==> src/rtl/rc4_key_search_scheduler_if.sv <==
// Scheduler-facing bundle: search control/status, engine handshakes,
// per-engine S-memory requests and the granted S-memory port.
interface rc4_key_search_scheduler_if #(
  parameter int unsigned KEY_WIDTH = 24
);
  logic                 start;
  logic [KEY_WIDTH-1:0] secret_key;
  logic                 busy;
  logic                 found;
  logic                 failed;

  logic init_start, ksa_start, dec_start;
  logic init_done, ksa_done, dec_done;
  logic init_done_ack, ksa_done_ack, dec_done_ack;
  logic dec_key_found;

  logic [7:0] init_s_addr, ksa_s_addr, dec_s_addr;
  logic [7:0] init_s_wdata, ksa_s_wdata, dec_s_wdata;
  logic       init_s_wren, ksa_s_wren, dec_s_wren;

  logic [7:0] s_addr;
  logic [7:0] s_wdata;
  logic       s_wren;
  logic [1:0] s_owner;

  modport master (
    input  start,
    output secret_key, busy, found, failed,
    output init_start, ksa_start, dec_start,
    input  init_done, ksa_done, dec_done,
    output init_done_ack, ksa_done_ack, dec_done_ack,
    input  dec_key_found,
    input  init_s_addr, ksa_s_addr, dec_s_addr,
    input  init_s_wdata, ksa_s_wdata, dec_s_wdata,
    input  init_s_wren, ksa_s_wren, dec_s_wren,
    output s_addr, s_wdata, s_wren, s_owner
  );

  modport slave (
    output start,
    input  secret_key, busy, found, failed,
    input  init_start, ksa_start, dec_start,
    output init_done, ksa_done, dec_done,
    input  init_done_ack, ksa_done_ack, dec_done_ack,
    output dec_key_found,
    output init_s_addr, ksa_s_addr, dec_s_addr,
    output init_s_wdata, ksa_s_wdata, dec_s_wdata,
    output init_s_wren, ksa_s_wren, dec_s_wren,
    input  s_addr, s_wdata, s_wren, s_owner
  );
endinterface

==> src/rtl/rc4_key_search_scheduler.sv <==
// RC4 key-search sequencer: runs init -> KSA -> decrypt per candidate key
// and grants the single-port S memory to whichever engine is active.
module rc4_key_search_scheduler #(
  parameter int unsigned          KEY_WIDTH = 24,
  parameter logic [KEY_WIDTH-1:0] KEY_START = KEY_WIDTH'(24'h000000),
  parameter logic [KEY_WIDTH-1:0] KEY_MAX   = KEY_WIDTH'(24'h3FFFFF),
  parameter logic [KEY_WIDTH-1:0] KEY_STEP  = KEY_WIDTH'(1)
) (
  input logic                        clk,
  input logic                        reset,
  rc4_key_search_scheduler_if.master bus
);

  localparam logic [1:0] OWN_NONE = 2'd0;
  localparam logic [1:0] OWN_INIT = 2'd1;
  localparam logic [1:0] OWN_KSA  = 2'd2;
  localparam logic [1:0] OWN_DEC  = 2'd3;

  // Last-key test without computing secret_key + KEY_STEP, which could wrap.
  localparam logic                 STEP_EXCEEDS_MAX = (KEY_STEP > KEY_MAX);
  localparam logic [KEY_WIDTH-1:0] KEY_LAST         = KEY_MAX - KEY_STEP;

  typedef enum logic [3:0] {
    IDLE, INIT_GO, INIT_WAIT, INIT_ACK,
    KSA_GO, KSA_WAIT, KSA_ACK,
    DEC_GO, DEC_WAIT, DEC_ACK,
    NEXT_KEY, FOUND, FAIL
  } state_t;

  state_t state;
  state_t state_nxt;
  logic   key_found_q;
  logic   key_last;
  logic   start_ok;

  assign key_last = STEP_EXCEEDS_MAX || (bus.secret_key > KEY_LAST);
  assign start_ok = (state == IDLE || state == FOUND || state == FAIL) && bus.start;

  // Next-state decode
  always_comb begin
    state_nxt = state;
    unique case (state)
      IDLE, FOUND, FAIL: if (bus.start) state_nxt = INIT_GO;
      INIT_GO:   state_nxt = INIT_WAIT;
      INIT_WAIT: if (bus.init_done) state_nxt = INIT_ACK;
      INIT_ACK:  state_nxt = KSA_GO;
      KSA_GO:    state_nxt = KSA_WAIT;
      KSA_WAIT:  if (bus.ksa_done) state_nxt = KSA_ACK;
      KSA_ACK:   state_nxt = DEC_GO;
      DEC_GO:    state_nxt = DEC_WAIT;
      DEC_WAIT:  if (bus.dec_done) state_nxt = DEC_ACK;
      DEC_ACK: begin
        if (key_found_q)   state_nxt = FOUND;
        else if (key_last) state_nxt = FAIL;
        else               state_nxt = NEXT_KEY;
      end
      NEXT_KEY:  state_nxt = INIT_GO;
      default:   state_nxt = IDLE;
    endcase
  end

  // State, key and registered Moore outputs (decoded from the upcoming state)
  always_ff @(posedge clk) begin
    if (reset) begin
      state             <= IDLE;
      bus.secret_key    <= KEY_START;
      key_found_q       <= 1'b0;
      bus.busy          <= 1'b0;
      bus.found         <= 1'b0;
      bus.failed        <= 1'b0;
      bus.init_start    <= 1'b0;
      bus.ksa_start     <= 1'b0;
      bus.dec_start     <= 1'b0;
      bus.init_done_ack <= 1'b0;
      bus.ksa_done_ack  <= 1'b0;
      bus.dec_done_ack  <= 1'b0;
      bus.s_owner       <= OWN_NONE;
    end else begin
      state <= state_nxt;

      if (start_ok)              bus.secret_key <= KEY_START;
      else if (state == NEXT_KEY) bus.secret_key <= bus.secret_key + KEY_STEP;

      if (state == DEC_WAIT && bus.dec_done) key_found_q <= bus.dec_key_found;

      bus.busy          <= !(state_nxt == IDLE || state_nxt == FOUND || state_nxt == FAIL);
      bus.found         <= (state_nxt == FOUND);
      bus.failed        <= (state_nxt == FAIL);
      bus.init_start    <= (state_nxt == INIT_GO);
      bus.ksa_start     <= (state_nxt == KSA_GO);
      bus.dec_start     <= (state_nxt == DEC_GO);
      bus.init_done_ack <= (state_nxt == INIT_ACK);
      bus.ksa_done_ack  <= (state_nxt == KSA_ACK);
      bus.dec_done_ack  <= (state_nxt == DEC_ACK);

      unique case (state_nxt)
        INIT_GO, INIT_WAIT, INIT_ACK: bus.s_owner <= OWN_INIT;
        KSA_GO, KSA_WAIT, KSA_ACK:    bus.s_owner <= OWN_KSA;
        DEC_GO, DEC_WAIT, DEC_ACK:    bus.s_owner <= OWN_DEC;
        default:                      bus.s_owner <= OWN_NONE;
      endcase
    end
  end

  // S-memory port mux; only the owner's write enable can reach the RAM
  always_comb begin
    bus.s_addr  = 8'h00;
    bus.s_wdata = 8'h00;
    bus.s_wren  = 1'b0;
    unique case (bus.s_owner)
      OWN_INIT: begin
        bus.s_addr  = bus.init_s_addr;
        bus.s_wdata = bus.init_s_wdata;
        bus.s_wren  = bus.init_s_wren;
      end
      OWN_KSA: begin
        bus.s_addr  = bus.ksa_s_addr;
        bus.s_wdata = bus.ksa_s_wdata;
        bus.s_wren  = bus.ksa_s_wren;
      end
      OWN_DEC: begin
        bus.s_addr  = bus.dec_s_addr;
        bus.s_wdata = bus.dec_s_wdata;
        bus.s_wren  = bus.dec_s_wren;
      end
      default: begin
        bus.s_addr  = 8'h00;
        bus.s_wdata = 8'h00;
        bus.s_wren  = 1'b0;
      end
    endcase
  end

endmodule
==> src/flat_wrapper.sv <==
// flat-port wrapper written by rule: the top's interface ports become plain ports
module rc4_key_search_scheduler_flat 
#(
  parameter int unsigned          KEY_WIDTH = 24,
  parameter logic [KEY_WIDTH-1:0] KEY_START = KEY_WIDTH'(24'h000000),
  parameter logic [KEY_WIDTH-1:0] KEY_MAX   = KEY_WIDTH'(24'h3FFFFF),
  parameter logic [KEY_WIDTH-1:0] KEY_STEP  = KEY_WIDTH'(1)
)
  (clk, reset, bus_start, bus_secret_key, bus_busy, bus_found, bus_failed, bus_init_start, bus_ksa_start, bus_dec_start, bus_init_done, bus_ksa_done, bus_dec_done, bus_init_done_ack, bus_ksa_done_ack, bus_dec_done_ack, bus_dec_key_found, bus_init_s_addr, bus_ksa_s_addr, bus_dec_s_addr, bus_init_s_wdata, bus_ksa_s_wdata, bus_dec_s_wdata, bus_init_s_wren, bus_ksa_s_wren, bus_dec_s_wren, bus_s_addr, bus_s_wdata, bus_s_wren, bus_s_owner);
  rc4_key_search_scheduler_if #(.KEY_WIDTH(KEY_WIDTH)) bus_i ();
  input logic clk;
  input logic reset;
  input wire logic [$bits(bus_i.start)-1:0] bus_start;
  output wire logic [$bits(bus_i.secret_key)-1:0] bus_secret_key;
  output wire logic [$bits(bus_i.busy)-1:0] bus_busy;
  output wire logic [$bits(bus_i.found)-1:0] bus_found;
  output wire logic [$bits(bus_i.failed)-1:0] bus_failed;
  output wire logic [$bits(bus_i.init_start)-1:0] bus_init_start;
  output wire logic [$bits(bus_i.ksa_start)-1:0] bus_ksa_start;
  output wire logic [$bits(bus_i.dec_start)-1:0] bus_dec_start;
  input wire logic [$bits(bus_i.init_done)-1:0] bus_init_done;
  input wire logic [$bits(bus_i.ksa_done)-1:0] bus_ksa_done;
  input wire logic [$bits(bus_i.dec_done)-1:0] bus_dec_done;
  output wire logic [$bits(bus_i.init_done_ack)-1:0] bus_init_done_ack;
  output wire logic [$bits(bus_i.ksa_done_ack)-1:0] bus_ksa_done_ack;
  output wire logic [$bits(bus_i.dec_done_ack)-1:0] bus_dec_done_ack;
  input wire logic [$bits(bus_i.dec_key_found)-1:0] bus_dec_key_found;
  input wire logic [$bits(bus_i.init_s_addr)-1:0] bus_init_s_addr;
  input wire logic [$bits(bus_i.ksa_s_addr)-1:0] bus_ksa_s_addr;
  input wire logic [$bits(bus_i.dec_s_addr)-1:0] bus_dec_s_addr;
  input wire logic [$bits(bus_i.init_s_wdata)-1:0] bus_init_s_wdata;
  input wire logic [$bits(bus_i.ksa_s_wdata)-1:0] bus_ksa_s_wdata;
  input wire logic [$bits(bus_i.dec_s_wdata)-1:0] bus_dec_s_wdata;
  input wire logic [$bits(bus_i.init_s_wren)-1:0] bus_init_s_wren;
  input wire logic [$bits(bus_i.ksa_s_wren)-1:0] bus_ksa_s_wren;
  input wire logic [$bits(bus_i.dec_s_wren)-1:0] bus_dec_s_wren;
  output wire logic [$bits(bus_i.s_addr)-1:0] bus_s_addr;
  output wire logic [$bits(bus_i.s_wdata)-1:0] bus_s_wdata;
  output wire logic [$bits(bus_i.s_wren)-1:0] bus_s_wren;
  output wire logic [$bits(bus_i.s_owner)-1:0] bus_s_owner;
  assign bus_i.start = bus_start;
  assign bus_secret_key = bus_i.secret_key;
  assign bus_busy = bus_i.busy;
  assign bus_found = bus_i.found;
  assign bus_failed = bus_i.failed;
  assign bus_init_start = bus_i.init_start;
  assign bus_ksa_start = bus_i.ksa_start;
  assign bus_dec_start = bus_i.dec_start;
  assign bus_i.init_done = bus_init_done;
  assign bus_i.ksa_done = bus_ksa_done;
  assign bus_i.dec_done = bus_dec_done;
  assign bus_init_done_ack = bus_i.init_done_ack;
  assign bus_ksa_done_ack = bus_i.ksa_done_ack;
  assign bus_dec_done_ack = bus_i.dec_done_ack;
  assign bus_i.dec_key_found = bus_dec_key_found;
  assign bus_i.init_s_addr = bus_init_s_addr;
  assign bus_i.ksa_s_addr = bus_ksa_s_addr;
  assign bus_i.dec_s_addr = bus_dec_s_addr;
  assign bus_i.init_s_wdata = bus_init_s_wdata;
  assign bus_i.ksa_s_wdata = bus_ksa_s_wdata;
  assign bus_i.dec_s_wdata = bus_dec_s_wdata;
  assign bus_i.init_s_wren = bus_init_s_wren;
  assign bus_i.ksa_s_wren = bus_ksa_s_wren;
  assign bus_i.dec_s_wren = bus_dec_s_wren;
  assign bus_s_addr = bus_i.s_addr;
  assign bus_s_wdata = bus_i.s_wdata;
  assign bus_s_wren = bus_i.s_wren;
  assign bus_s_owner = bus_i.s_owner;
  rc4_key_search_scheduler #(.KEY_WIDTH(KEY_WIDTH), .KEY_START(KEY_START), .KEY_MAX(KEY_MAX), .KEY_STEP(KEY_STEP)) u_core (.clk(clk), .reset(reset), .bus(bus_i));
endmodule
==> config.mk <==
export PLATFORM = ihp-sg13g2
export DESIGN_NAME = rc4_key_search_scheduler_flat
export DESIGN_NICKNAME = d
export VERILOG_FILES = /design/src/rtl/rc4_key_search_scheduler_if.sv /design/src/rtl/rc4_key_search_scheduler.sv /design/src/flat_wrapper.sv
export SDC_FILE = /design/constraint.sdc
export NUM_CORES = 1
export LEC_CHECK = 0
export BUFFER_PORTS_ARGS = -buffer_cell sg13g2_buf_2
export CORE_MARGIN = 25
export CORE_UTILIZATION = 54
export CTS_CLUSTER_DIAMETER = 120
export DETAILED_ROUTE_END_ITERATION = 8
export GPL_TIMING_DRIVEN = 0
export PLACE_DENSITY = 0.95
export SLEW_MARGIN = 40
export SYNTH_ARGS = -nofsm -noshare
export SYNTH_HDL_FRONTEND = slang
export SYNTH_SLANG_ARGS = --single-unit
export TNS_END_PERCENT = 30
==> constraint.sdc <==
create_clock -name clk -period 3 [get_ports clk]
set_clock_uncertainty 0.05 [all_clocks]
set_input_delay 0.3 -clock clk [delete_from_list [all_inputs] [get_ports clk]]
set_output_delay 0.3 -clock clk [all_outputs]
set_load 0.05 [all_outputs]
==> results of run 1 <==
[per-stage QoR]
step | hold slack (ns) | setup slack (ns) | area [um^2] | cells | power [mW]
floorplan | 0.292 | 1.38 | 4550 | 307 | 0.900
global placement | 0.271 | 1.41 | 5530 | 415 | 0.972
detailed placement | 0.281 | 1.21 | 5620 | 427 | 0.987
CTS | 0.183 | 0.960 | 5750 | 436 | 1.21
global route | 0.172 | 0.768 | 5750 | 436 | 1.25
finish | 0.186 | 0.958 | 5750 | 436 | 1.21
[layout make-up]
class | instances | area, um^2
multi-input cells | 190 | 2080
flip-flops and latches | 40 | 1960
fillers | 362 | 1930
repair buffers | 120 | 1070
tie cells | 40 | 290
clock buffers | 9 | 131
inverters | 23 | 125
plain buffers | 14 | 103
[worst max path at each step]
stage,to,slack (ns),cells after the start
after floorplan,bus_s_addr[4],1.38,5
after global placement,bus_s_wdata[0],1.41,6
after detailed placement,bus_s_wdata[1],1.21,8
after CTS,bus_s_wdata[1],0.96,8
after global routing,bus_s_wdata[2],0.77,8
final,bus_s_wdata[1],0.96,8
[routing by layer]
metal / vias to the layer above / share of wire / GRT usage
Metal1: 1242 / - / -
Metal2: 1086 / 0.52 / 0.207
Metal3: 67 / 0.44 / 0.121
Metal4: 0 / 0.034 / 0.00211
Metal5: - / 0 / 0
[flip-flops by register name, indices dropped and copies added (netlist names)]
register,cells
u_core.bus.secret_key,24
u_core.state,4
u_core.bus.s_owner,2
u_core.bus.busy,1
u_core.bus.dec_done_ack,1
u_core.bus.dec_start,1
u_core.bus.failed,1
u_core.bus.found,1
u_core.bus.init_done_ack,1
u_core.bus.init_start,1
u_core.bus.ksa_done_ack,1
u_core.bus.ksa_start,1
u_core.key_found_q,1
[synthesized netlist by cell type (7+ instances only)]
cell      number
xor2_1        16
a21oi_1        7
nor2b_1        7
a22oi_1       21
nor2_1        40
o21ai_1        8
nand3_1       10
nand2_1       13
buf_1         13
dfrbpq_1      40
inv_1         23
mux2_1        19
xnor2_1        8
[cells by family after synthesis]
| kind of cell | count (synthesis) |
|---|---|
| buffers and inverters | 37 |
| flip-flops | 40 |
| AND/OR/NAND/NOR | 107 |
| AO/OA/AOI/OAI | 40 |
| other | 1 |
| XOR/XNOR | 24 |
| multiplexers | 19 |
[worst register-to-register path, delay by kind of cell, from the launching register on]
family           cells  stage delay, ns
AO/OA/AOI/OAI        2            0.31
flip-flops           1            0.23
AND/OR/NAND/NOR      4            0.94
[where the power goes]
group	internal, mW	total (mW)	switching, mW
Clock	0.110	0.226	0.116
Sequential	0.736	0.740	0.00377
Combinational	0.0822	0.243	0.161
==> results.txt, run 1 <==
status: completed
DRT iter0 DRCs: 233
delay-heaviest family, CP: buffers and inverters
Die Ht: 139 um
fin crit period: 2.04 ns
area leader, netlist: dfrbpq_1
Setup Buffers After CTS: 0
Finished Core Util: 0.749
global-route wire length before repair: 16,900 um
Clk Latency, worst-skew pair: 0.23 ns
area grow syn2layout: 34.7%
CTS tree: built
vias after detailed routing: 2,395
measured slew at the worst slew-check pin: 0.428 ns
Taps Inserted: 0
most common cell after layout, fill and taps aside: buf_2
vias in the first global route: 2,359
antenna cell count: 0
DR WL Metal3: 5040 um
GR Util All Layers: 0.0799
H-tree depth: 3
CP Class: reg2out
routed wl Metal4: 385 um
Worst Setup End Kind: output port
die width: 139 um
most frequent cells in the layout: buf_2, nor2_1, dfrbpq_1, tiehi, buf_1
Hold Crit Start: reset
final-report max-slew violation count: 0
maxcap violations: 0
Initial Util: 0.556
TNS Setup: 0 ns
post-synthesis compound-gate area fraction: 0.0988
number of buffer cells added on primary ports: 108
wire length on Metal2: 5970 um
Hold Path Sink: u_core.bus.ksa_start
Area contributors post-synth: dfrbpq_1, mux2_1, nor2_1
RSZ-0062 raised after global routing: false
CTS Buf Count: 9
Layout Nets: 496
router iterations before antenna repair: 4
Vias/cell: 5.49
Std-Cell Rows: 23
FF-to-FF End: u_core.bus.busy
post-synthesis cell area: 0.00427 mm^2
# clock sinks: 40
Pwr Density: 210 mW/mm^2
CP max FO: 8
Slew HR: 0.829
XOR/XNOR share of the synthesized area: 0.0816
CP peak stage delay: 0.33 ns
worst path buffer plus inverter count: 6
Critical-path top delay cell: nor2b_1
crit share post-route: 0.681
CP dominant cell by count: buf_1
Final Hold Fails: 0
synth unique cells: 30
Primary FF master, synth: dfrbpq_1
Setup crit start: u_core.bus.s_owner[1]
Final HPWL DP: 9550 um
total gr overflow: 0
post-CTS sizing: 0
initial antenna violation count: 0
Post-Syn Instances: 268
Core Region: 0.00768 mm^2
share of the synthesized area in the top cell type: 0.459
Reg clk slew, reported paths: 0.04 ns
crit-path cells: buf_1 -> buf_1 -> nor2b_1 -> buf_1 -> buf_1 -> a22oi_1 -> inv_1 -> buf_2
peak supply drop: 1.92 mV
largest family of logic cells by synthesized area: simple AND/OR/NAND/NOR gates
proportion of layout cells with a drive suffix above 1: 0.282
hold path depth: 2
Die Area: 0.0193 mm^2
Critical Path RT: 2.65 ns
largest net degree at the start of global routing: 9
leakage power: 152 nW
Crit Reg-Reg Startpoint: u_core.bus.secret_key[7]
Top Ports: 110
Yosys reg bits: 40
Mean Syn Cell Area: 15.9 um^2
type of origin of the critical path: flip-flop
Syn. warnings: 1
proportion of synthesized area in mux cells: 0.0807
Post-Route WL: 11,400 um
simple-gate share of the synthesized area: 0.225
Post-CTS Hold Fix Bufs: 0
post-synthesis sequential area ratio: 0.459
Clock Tree Root: buf_4
CTS max path bufs: 2
R2R cell count: 6
max-fanout violation count: 0
final setup vio count: 0
post-DR wirelength/cell: 26.1 um
remaining routing DRC violations: 0
reg2reg setup slack: 1.33 ns
CP arrival: 1.69 ns
Min-Delay Path Class: in2reg
global placer's final weighted congestion: 0.639
Max Freq: 490 MHz
Antenna Violating Nets Remaining: 0
Power figures use the tool's default switching activity.
==> run 2, diff against run 1 <==
- CORE_UTILIZATION: 54 -> 45
- PLACE_DENSITY: 0.95 -> 0.85
- clock period: 3 -> 1.64 ns (I/O delays scaled with it)
==> results.txt, run 2 (synthesis gave the netlist of run 1 again) <==
most common cell after layout, fill and taps aside: buf_2
Antenna Violating Nets Remaining: 0
number of buffer cells added on primary ports: 108
Final Hold Fails: 0
Clock Tree Root: buf_4
CP Class: reg2out
final non-filler cell total: 440
max-fanout violation count: 0
Metal2 usage: 0.157
most crowded layer after global routing: Metal2
FF-to-FF End: u_core.bus.secret_key[11]
maxcap violations: 0
CP dominant cell by count: buf_1
reg2reg setup slack: 0.12 ns
post-DR wirelength/cell: 24.9 um
Min-Delay Path Class: in2reg
Std-Cell Rows: 25
crit path to: bus_s_wdata[0]
Slew HR: 0.890
final-report max-slew violation count: 0
router iterations before antenna repair: 4
Post-CTS Hold Fix Bufs: 0
Post-DP Area: 0.00562 mm^2
total gr overflow: 0
R2R cell count: 10
CP max FO: 8
CTS tree: built
Die Ht: 147 um
Tot Pwr: 2.22 mW
remaining routing DRC violations: 0
Largest Register: u_core.bus.secret_key
Worst Setup End Kind: output port
type of origin of the critical path: flip-flop
Initial Util: 0.466
hold path depth: 2
CP arrival: 1.30 ns
biggest regs: u_core.bus.secret_key: 24 flops, u_core.state: 4 flops, u_core.bus.s_owner: 2 flops
Reg clk slew, reported paths: 0.05 ns
crit share post-route: 0.926
vias in the first global route: 2,293
antenna cell count: 0
Layout Nets: 500
Clk Latency, worst-skew pair: 0.23 ns
peak supply drop: 3.60 mV
grt Metal4 use: 0
Final HPWL DP: 9210 um
CTS max path bufs: 2
global placer's final weighted congestion: 0.646
Die Area: 0.0217 mm^2
Largest register FFs: 24
global-route wire length before repair: 16,000 um
crit-path cells: buf_1 -> buf_4 -> buf_1 -> buf_8 -> mux2_1 -> a22oi_1 -> inv_1 -> buf_2
fin crit period: 1.52 ns
H-tree depth: 3
most frequent cells in the layout: buf_2, nor2_1, dfrbpq_1, tiehi, inv_1
GR Util All Layers: 0.0679
Setup crit start: u_core.bus.s_owner[1]
die width: 147 um
CTS Buf Count: 9
Finished Cell Area: 0.00585 mm^2
Finished Core Util: 0.639
Taps Inserted: 0
TNS Setup: 0 ns
area grow syn2layout: 37.0%
GR Metal3 Demand/Resource: 0.118
leakage power: 236 nW
Top Ports: 110
final setup vio count: 0
Post-Route WL: 11,000 um
RSZ-0062 raised after global routing: false
Core Region: 0.00916 mm^2
placed cell count: 427
DRT iter0 DRCs: 170
status: completed
vias after detailed routing: 2,334
initial antenna violation count: 0
Max Freq: 659 MHz
proportion of layout cells with a drive suffix above 1: 0.309
measured slew at the worst slew-check pin: 0.276 ns
Pwr Density: 379 mW/mm^2
CP peak stage delay: 0.18 ns
Crit Reg-Reg Startpoint: u_core.state[1]
fill count: 482
Critical Path RT: 1.43 ns
Vias/cell: 5.30
# clock sinks: 40
Hold Crit Start: bus_init_done
Critical-path top delay cell: dfrbpq_1
largest net degree at the start of global routing: 9
[run 2: cell types whose count changed in the layout (fill, tap and decap cells not counted), sizes merged]
cell | before | now
buf | 143 | 147
[run 2: timing repair]
item,4_1_cts,5_1_grt
endpoints found under the setup margin,18,29
pin swaps,0,1
setup buffers,1,3
gates resized for setup,4,10
[run 2: metal layers]
| layer | wire length, um | vias up | share of wire |
|---|---|---|---|
| Metal2 | 5140 | 1017 | 0.47 |
| Metal4 | 274 | 0 | 0.025 |
| Metal5 | 0 | - | 0 |
| Metal1 | - | 1251 | - |
| Metal3 | 5550 | 66 | 0.51 |
[run 2: worst max-delay path: cells and delay by family, from the launching register on]
family | cells | cell delay [ns]
buffers and inverters | 6 | 0.65
multiplexers | 1 | 0.16
AO/OA/AOI/OAI | 1 | 0.08
flip-flops | 1 | 0.18
[run 2: how the worst min path moves through the flow]
stage                                 to  slack [ns]
2_1_floorplan   u_core.bus.init_done_ack        0.21
3_3_place_gp   u_core.bus.secret_key[13]        0.28
3_5_place_dp   u_core.bus.secret_key[11]        0.28
4_1_cts         u_core.bus.init_done_ack        0.03
5_1_grt         u_core.bus.init_done_ack        0.01
6_report        u_core.bus.init_done_ack        0.05
[run 2: area by class of cell]
class | instances | area, um^2 | area share
Buffer | 14 | 105 | 0.0180
Clock buffer | 9 | 131 | 0.0223
Inverter | 23 | 125 | 0.0214
Multi-Input combinational cell | 190 | 2100 | 0.358
Sequential cell | 40 | 1960 | 0.335
Tie cell | 40 | 290 | 0.0496
Timing Repair Buffer | 124 | 1140 | 0.195
[run 2: report_power, final]
group          switching (mW)  total, mW  internal, mW
Sequential            0.00589       1.35          1.35
Clock                   0.213      0.415         0.201
Combinational           0.291      0.448         0.157
[run 2: stage by stage]
step / hold WS [ns] / worst slack, ns
5_1_grt: 0.00995 / 0.00145
3_3_place_gp: 0.281 / 0.0719
4_1_cts: 0.0328 / 0.00921
2_1_floorplan: 0.208 / 0.0440
3_5_place_dp: 0.284 / -0.0103
6_report: 0.0457 / 0.122
==> run 3, diff against run 2 <==
- CORE_MARGIN: 25 -> default
- CORE_UTILIZATION: 45 -> 46
- CTS_BUF_LIST: default -> sg13g2_buf_8
- PLACE_DENSITY: 0.85 -> 0.87
- RECOVER_POWER: default -> 25
==> results.txt, run 3 (synthesis gave the netlist of run 1 again) <==
Min-Delay Path Class: in2reg
CP Class: reg2reg
biggest regs: u_core.bus.secret_key: 24 flops, u_core.state: 4 flops, u_core.bus.s_owner: 2 flops
final setup vio count: 0
Die Ht: 131 um
DR WL Metal3: 4760 um
crit-path cells: buf_1 -> buf_1 -> nand2_1 -> o21ai_1 -> a22oi_1 -> o21ai_1 -> buf_1 -> buf_1 -> buf_2 -> nor2_1
CTS max path bufs: 2
vias in the first global route: 2,254
Taps Inserted: 0
Worst Setup End Kind: flip-flop
Slew HR: 0.880
area grow syn2layout: 37.9%
most common cell after layout, fill and taps aside: buf_2
status: completed
Post-DP Area: 0.00562 mm^2
Finished Core Util: 0.649
peak supply drop: 4.73 mV
router iterations before antenna repair: 4
Max Freq: 647 MHz
# clock sinks: 40
Largest register FFs: 24
fill count: 460
max-fanout violation count: 0
measured slew at the worst slew-check pin: 0.301 ns
wire length on Metal2: 5020 um
post-DR wirelength/cell: 22.9 um
Clk Latency, worst-skew pair: 0.17 ns
Post-Route WL: 10,100 um
pre-CTS setup slack: -0.00704 ns
global-route wire length before repair: 15,000 um
die width: 131 um
Pwr Density: 414 mW/mm^2
Vias/cell: 5.33
Reg clk slew, reported paths: 0.03 ns
proportion of layout cells with a drive suffix above 1: 0.256
leakage power: 232 nW
number of buffer cells added on primary ports: 108
CP max FO: 8
Core Region: 0.00907 mm^2
Critical Path RT: 1.64 ns
Tot Pwr: 2.44 mW
top layer in use: Metal4
vias after detailed routing: 2,354
placed cell count: 427
final-report max-slew violation count: 0
type of origin of the critical path: flip-flop
Critical-path top delay cell: dfrbpq_1
remaining routing DRC violations: 0
most frequent cells in the layout: buf_2, buf_1, nor2_1, dfrbpq_1, tiehi
global placer's final weighted congestion: 0.582
Hold Slack: 0.115 ns
Std-Cell Rows: 25
Final HPWL DP: 8230 um
Clock Tree Root: buf_8
H-tree depth: 3
antenna cell count: 0
maxcap violations: 0
Die Area: 0.0173 mm^2
FF+latch area: 0.00196 mm^2
crit share post-route: 0.943
final non-filler cell total: 442
Layout Nets: 502
Top Ports: 110
area of the multi-input gates: 0.00210 mm^2
CTS Buf Count: 9
routed wl Metal4: 342 um
CP arrival: 1.55 ns
largest net degree at the start of global routing: 9
Finished Cell Area: 0.00589 mm^2
TNS Setup: 0 ns
GR Util All Layers: 0.0783
Largest Register: u_core.bus.secret_key
Initial Util: 0.471
Antenna Violating Nets Remaining: 0
total gr overflow: 0
Final Hold Fails: 0
DRT iter0 DRCs: 106
CTS tree: built
CP dominant cell by count: buf_1
final worst-path setup slack: 0.0939 ns
CP peak stage delay: 0.19 ns
fin crit period: 1.55 ns
initial antenna violation count: 0
run 3: power breakdown:
group / switching [mW] / internal, mW
registers: 0.00602 / 1.35
clock network: 0.244 / 0.402
logic: 0.286 / 0.150
run 3: final timing paths:
path	cells after the start	slack, ns	end	start
setup / recovery	10	0.09	u_core.bus.secret_key[16]	u_core.state[0]
hold / removal	2	0.11	u_core.bus.init_done_ack	bus_init_done
setup reg to reg	10	0.09	u_core.bus.secret_key[16]	u_core.state[0]
hold reg to reg	2	0.29	u_core.bus.secret_key[11]	u_core.bus.secret_key[11]
run 3: final cells by class:
| type | count | share of cell area |
|---|---|---|
| buffer | 14 | 0.0176 |
| clock buffer | 9 | 0.0360 |
| inverter | 23 | 0.0213 |
| multi-input combinational | 190 | 0.356 |
| sequential | 40 | 0.333 |
| tie | 40 | 0.0493 |
| timing repair buffer | 126 | 0.187 |
run 3: what timing repair did:
action,4_1_cts,5_1_grt
setup buffers,1,5
resized for setup,2,8
setup endpoints to repair,9,32
hold buffers,0,0
pin swaps,0,2
run 3: worst max-delay path, delay by kind of cell, from the launching register on:
kind / cells / cell delay, ns
AO/OA/AOI/OAI: 3 / 0.34
flip-flops: 1 / 0.19
buffers and inverters: 5 / 0.68
AND/OR/NAND/NOR: 2 / 0.18
run 3: per-layer routing:
metal,track usage,up-vias
Metal1,-,1263
Metal2,0.192,1019
Metal3,0.128,72
Metal4,0.000820,0
Metal5,0,-
